`src/rtl/irq_dispatch.sv`:
```
// Interrupt dispatcher: registers the priority-encoder output and turns it into an
// ack/eoi handshaked request with preemption, timeout drop and a saturating service count.
module irq_dispatch #(
  parameter int unsigned TIMEOUT = 16,
  parameter int unsigned CW      = 8
) (
  input  logic          clk,
  input  logic          rst,
  input  logic [2:0]    code_in,
  input  logic          idle_in,
  input  logic          ack,
  input  logic          eoi,
  output logic          irq,
  output logic [2:0]    vector,
  output logic          busy,
  output logic          timeout,
  output logic [CW-1:0] srv_count
);

  localparam int unsigned TW = (TIMEOUT > 2) ? $clog2(TIMEOUT) : 1;

  typedef enum logic [1:0] {
    ST_IDLE = 2'd0,
    ST_REQ  = 2'd1,
    ST_SERV = 2'd2
  } state_t;

  state_t          state;
  state_t          state_nx;
  logic [2:0]      code_r;
  logic            idle_r;
  logic [TW-1:0]   timer;
  logic [TW-1:0]   timer_nx;
  logic [2:0]      vector_nx;
  logic            timeout_nx;
  logic [CW-1:0]   srv_count_nx;

  // Input stage: the encoder is combinational, so the FSM only sees registered values
  always_ff @(posedge clk) begin
    if (rst) begin
      code_r <= 3'd0;
      idle_r <= 1'b1;
    end else begin
      code_r <= code_in;
      idle_r <= idle_in;
    end
  end

  // State and registered outputs
  always_ff @(posedge clk) begin
    if (rst) begin
      state     <= ST_IDLE;
      irq       <= 1'b0;
      busy      <= 1'b0;
      timeout   <= 1'b0;
      vector    <= 3'd0;
      timer     <= '0;
      srv_count <= '0;
    end else begin
      state     <= state_nx;
      irq       <= (state_nx == ST_REQ);
      busy      <= (state_nx == ST_SERV);
      timeout   <= timeout_nx;
      vector    <= vector_nx;
      timer     <= timer_nx;
      srv_count <= srv_count_nx;
    end
  end

  // Next-state and next-output logic
  always_comb begin
    state_nx     = state;
    vector_nx    = vector;
    timer_nx     = timer;
    timeout_nx   = 1'b0;
    srv_count_nx = srv_count;
    case (state)
      ST_IDLE: begin
        if (!idle_r) begin
          vector_nx = code_r;
          timer_nx  = '0;
          state_nx  = ST_REQ;
        end
      end
      ST_REQ: begin
        // ack outranks both preemption and expiry
        if (ack) begin
          state_nx = ST_SERV;
          if (srv_count != {CW{1'b1}}) begin
            srv_count_nx = srv_count + CW'(1);
          end
        end else if (!idle_r && (code_r > vector)) begin
          vector_nx = code_r;
          timer_nx  = '0;
        end else if (timer == TW'(TIMEOUT - 1)) begin
          timeout_nx = 1'b1;
          state_nx   = ST_IDLE;
        end else begin
          timer_nx = timer + TW'(1);
        end
      end
      ST_SERV: begin
        if (eoi) begin
          state_nx = ST_IDLE;
        end
      end
      default: begin
        state_nx = ST_IDLE;
      end
    endcase
  end

endmodule

```
`config.mk`:
```
export PLATFORM = asap7
export DESIGN_NAME = irq_dispatch
export DESIGN_NICKNAME = d
export VERILOG_FILES = /design/src/rtl/irq_dispatch.sv
export SDC_FILE = /design/constraint.sdc
export NUM_CORES = 1
export LEC_CHECK = 0
export BUFFER_PORTS_ARGS = -buffer_cell BUFx3_ASAP7_75t_R
export CAP_MARGIN = 20
export CORE_MARGIN = 1
export CORE_UTILIZATION = 24
export CORNER = TC
export CTS_CLUSTER_DIAMETER = 50
export DETAILED_ROUTE_END_ITERATION = 16
export SETUP_SLACK_MARGIN = 20.0
export SYNTH_ARGS = -nofsm -noshare
export SYNTH_HDL_FRONTEND = slang
export SYNTH_SLANG_ARGS = --single-unit
export TNS_END_PERCENT = 5
```
`constraint.sdc`:
```
# times in ps, capacitances in fF
create_clock -name clk -period 285 [get_ports clk]
set_input_delay 0 -clock clk [delete_from_list [all_inputs] [get_ports clk]]
set_output_delay 0 -clock clk [all_outputs]
set_load 0.5 [all_outputs]
```
Word level (Yosys, flattened, before mapping)
Index checks and enable logic that the tools add are counted.
Widths: inputs -> output; s select.
- add/sub/neg operators: 2
- order comparisons: 1
- eq/ne operators: 10
- muxes and demuxes: 16
- bitwise gates (word level): 1
- reductions and logical operators: 8
- operators by type and width (operator ; number):
    $mux 4 ; 4
    $mux 2 ; 5
    $mux 3 ; 3
    $add 8x1->8 const B ; 1
    $ne 8x8->1 const B ; 1
    $pmux 4 s2 ; 1
    $reduce_and 4->1 ; 2
    $ne 2x2->1 const B ; 3
    $pmux 2 s3 ; 1
    $pmux 3 s2 ; 1
    $add 4x1->4 const B ; 1
    $eq 2x1->1 const B ; 2
    $eq 2x2->1 const B ; 2
    $eq 4x4->1 const B ; 1
    $reduce_or 4->1 ; 1
    $gt 3x3->1 ; 1
    $ne 3x3->1 const B ; 1
    $reduce_and 3->1 ; 1
    $logic_not 2->1 ; 1
    $reduce_bool 2->1 ; 1
    $logic_and 1x1->1 ; 1
    $logic_not 1->1 ; 1
    $mux 1 ; 1
    $not 1->1 ; 1
- bits in registers: 24
- output and inout bits: 14

Longest topological paths before layout
- depth after elaboration: 6
- mapped depth: 5
- depth with buffers taken out: 5

Worst setup path after synthesis
No wires, ideal clock.
- path kind: reg-to-reg
- from: reg srv_count[1]
- to: reg srv_count[1]
- arrival time: 244.2 ps
- data required time: 267.9 ps
- path slack: 23.8 ps
- stages on the path, launching flop included: 6
- clock period less this slack: 261.2 ps
- cells stage by stage: DFFHQNx1 -> OR4x1 -> OR5x2 -> AND3x1 -> XNOR2x2 -> AND2x2
- cells in the longest elaborated chain, start to end: 2
- elaborated cells between the ends (all ways): 3
- those cells by class: 1 x add/sub; 1 x eq/ne; 1 x reduce/logical
- ends and longest elaborated chain (item ; line ; RTL):
    start, declared ; 17 ; output logic [CW-1:0] srv_count
    start signal, assigned ; 66 ; srv_count <= srv_count_nx;
    branches (longest 2 deep; another with $add 8x1->8) ; n/a ;
Several ways; the timed one is not identified.
A chain may end at the register's enable or synchronous reset.

Final worst setup path
- from: reg srv_count[2]
- to: reg srv_count[4]
Same word-level chain as after synthesis.

==> results by group <==
Yosys
  • Simple-gate share of the synthesized area: 0.269
  • Yosys top cell area share: 0.423
  • Ys Warns: 1
  • XOR/XNOR share of the synthesized area: 0.0318
  • Seq/Total Area, Yosys: 0.423
  • Compound-Gate Fraction of Synth Area: 0.195
  • Synth cell types: 25
  • Post-synth top cells: INVx1 (23), DFFHQNx1 (22), AND2x2 (9)
  • Post-Syn Instances: 115
  • Syn_nets: 123
  • Post-synthesis async set-or-reset flop share: 0
  • Seq cells post-synth: 22
  • Area contributors post-synth: DFFHQNx1 (42%), INVx1 (6.6%), AND2x2 (5.2%), OA211x2 (4.6%), OA31x2 (4.3%)
  • Largest family of logic cells by synthesized area: simple AND/OR/NAND/NOR gates
  • Post-synthesis adder-cell area fraction: 0
  • Syn Area/Cell: 0.132 um^2
  • Synth area leader: DFFHQNx1
  • Ys flop type: DFFHQNx1
  • Most numerous cell in the Yosys netlist: INVx1
  • Mapped Area: 15.1 um^2

Cells and area
  • Number of diodes: 0
  • # nets final: 167
  • Fillers: 302
  • Area Overhead vs Synth: 34.5%
  • Layout cell share with drive strength beyond 1: 0.468

Place
  • I/O Buffers: 21
  • Post-DP HPWL: 204 um
  • Gpl congestion: 0.482

Timing
  • RSZ-0062 raised after global routing: false
  • Least-Margin Pin Slew: 98.6 ps
  • Final clock skew: 3.70 ps
  • Final Hold Viols: 0
  • Final Max Tran Viols: 0
  • Peak Freq: 3880 MHz
  • Period minus WS final: 258 ps
  • Total negative slack: 0 ps
  • Final period util: 0.904
  • # setup viols final: 0
  • Relative slew slack: 0.692

Die
  • Initial Util: 0.245
  • Die Y: 9.94 um
  • Die W: 9.94 um
  • Row cnt: 29
  • Core Region: 61.7 um^2
  • # IOs: 22
  • Full die area: 98.9 um^2

Setup path
  • WP data required: 326 ps
  • R2R Setup Slk: 27 ps
  • Buf/Inv on CP: 0
  • Startpoint types: register
  • Crit path largest cell delay: 66 ps
  • WP data arrival: 298 ps
  • Setup CP Type: reg -> reg
  • CP top delay family: simple AND/OR/NAND/NOR gates
  • Worst-path fanout max: 5
  • CP Cell Sequence: OR4x1, OR5x2, AND3x2, XNOR2x2, AND2x2
  • Crit end category: register
  • Slowest CP cell: DFFHQNx1

Power and ir drop
  • NetSw: 0.0417 mW
  • Clock power frac: 0.275
  • Leakage: 18.6 nW
  • Pwr/cell area: 8160 nW/um^2
  • Int Power: 0.124 mW
  • Maximum vdd drop: 2.12 mV
  • Combinational group share of total power: 0.151
  • Total power: 0.166 mW
  • Net Sw Frac: 0.251
  • Sequential power share: 0.575

Global routing
  • Gr usage total: 0.0353
  • Largest net degree at the start of global routing: 17
  • First-pass GRT wire length: 458 um
  • Number of global-route vias before repair: 1049
  • Total gr overflow: 0

CTS
  • Worst-Skew Late Latency: 48 ps
  • Total CTS buffers: 3
  • Htree depth: 1
  • Number of setup buffers added after CTS: 0
  • CTS clk-pin slew, worst paths: 39 ps
  • Clk sink count: 22
  • CTS root buffer: BUFx2
  • Clock tree buffer depth: 2
  • CTS tree: built

Min path
  • Hold WC Path Type: in -> reg

Routing
  • DR DRC count: 0
  • Via count: 1124
  • DRT iter0 DRCs: 39
  • Routed WL per cell: 1.28 um
  • Routed wire length: 276 um
  • Post-route ant nets: 0
  • TritonRoute pass-1 iters: 3
  • Vias per cell: 5.20

Status
  • Status: complete, no violations

Job
  • Number of max-cap violations: 0
power by group through the flow:
stage               clock network [mW]  logic [mW]  registers (mW)
global placement                     0      0.0212          0.0997
CTS                             0.0464      0.0251          0.0955
floorplan                            0      0.0147          0.0997
detailed placement                   0      0.0211          0.0997
finish                          0.0457      0.0250          0.0955
global route                    0.0491      0.0265          0.0956
worst register-to-register path, stage by stage (launching register included):
cell,delay [ps]
DFFHQNx1,66
OR4x1,45
OR5x2,63
AND3x2,29
XNOR2x2,29
AND2x2,19
cells by family after synthesis:
| family | after synthesis |
|---|---|
| AOI/OAI and AO/OA | 22 |
| DFF | 22 |
| xor gates and xnor gates | 3 |
| and+or+nand+nor | 42 |
| buffers and inverters | 26 |
worst paths after layout:
check                            start                        end  cells past startpoint
max          srv_count[2]$_SDFFE_PP0P_  srv_count[4]$_SDFFE_PP0P_                      5
max reg2reg  srv_count[2]$_SDFFE_PP0P_  srv_count[4]$_SDFFE_PP0P_                      5
min                                rst          idle_r$_SDFF_PP1_                      4
min reg2reg      timer[3]$_SDFFE_PP0P_      timer[3]$_SDFFE_PP0P_                      1
area by class of cell:
type / instances / area [um^2] / share of cell area
multi-input combinational: 67 / 7.54 / 0.370
inverter: 24 / 1.06 / 0.0523
tap: 58 / 1.69 / 0.0830
sequential: 22 / 6.42 / 0.315
timing repair buffer: 41 / 3.32 / 0.163
clock buffer: 4 / 0.335 / 0.0165
cells in the final DEF, fill, tap and decap left out, drive strengths merged, types with 3 or more instances in the layout:
cell,synthesis,routed
AND4,3,3
AOI21,4,4
XNOR2,3,3
OA211,6,6
INV,24,24
DFFHQN,22,22
BUF,2,45
NOR3,3,3
OR3,6,6
AND3,7,7
AND2,9,9
OA31,3,3
OR4,4,4
NOR2,7,7
per-stage QoR:
stage	std cells	setup WS, ps	utilization	hold WS (ps)	area [um^2]
after floorplan	115	23.8	-	6.05	15.1
after global placement	194	21.8	0.303	21.3	18.7
after detailed placement	194	20.4	0.303	21.4	18.7
after CTS	216	22.0	0.330	1.86	20.4
after global routing	216	21.7	0.330	0.811	20.4
final	216	27.4	0.330	2.42	20.4
state kept, by name, indices dropped and copies added (netlist names):
name / count
busy: 1
code_r: 3
idle_r: 1
srv_count: 8
state: 1
timeout: 1
timer: 4
vector: 3
timing repair:
action,CTS,global route
hold endpoints to repair,11,0
hold buffers,18,0
resized for setup,0,1
endpoints found under the setup margin,0,3
layer usage:
layer / vias to the layer above / track usage / routed length [um]
M1: 479 / - / -
M2: 581 / 0.0787 / 113
M3: 47 / 0.0673 / 134
M4: 17 / 0.00662 / 12
M5: 0 / 0.0198 / 15
M6: 0 / 0 / 0
M7: - / 0 / 0
(Power assumes the default switching activity.)
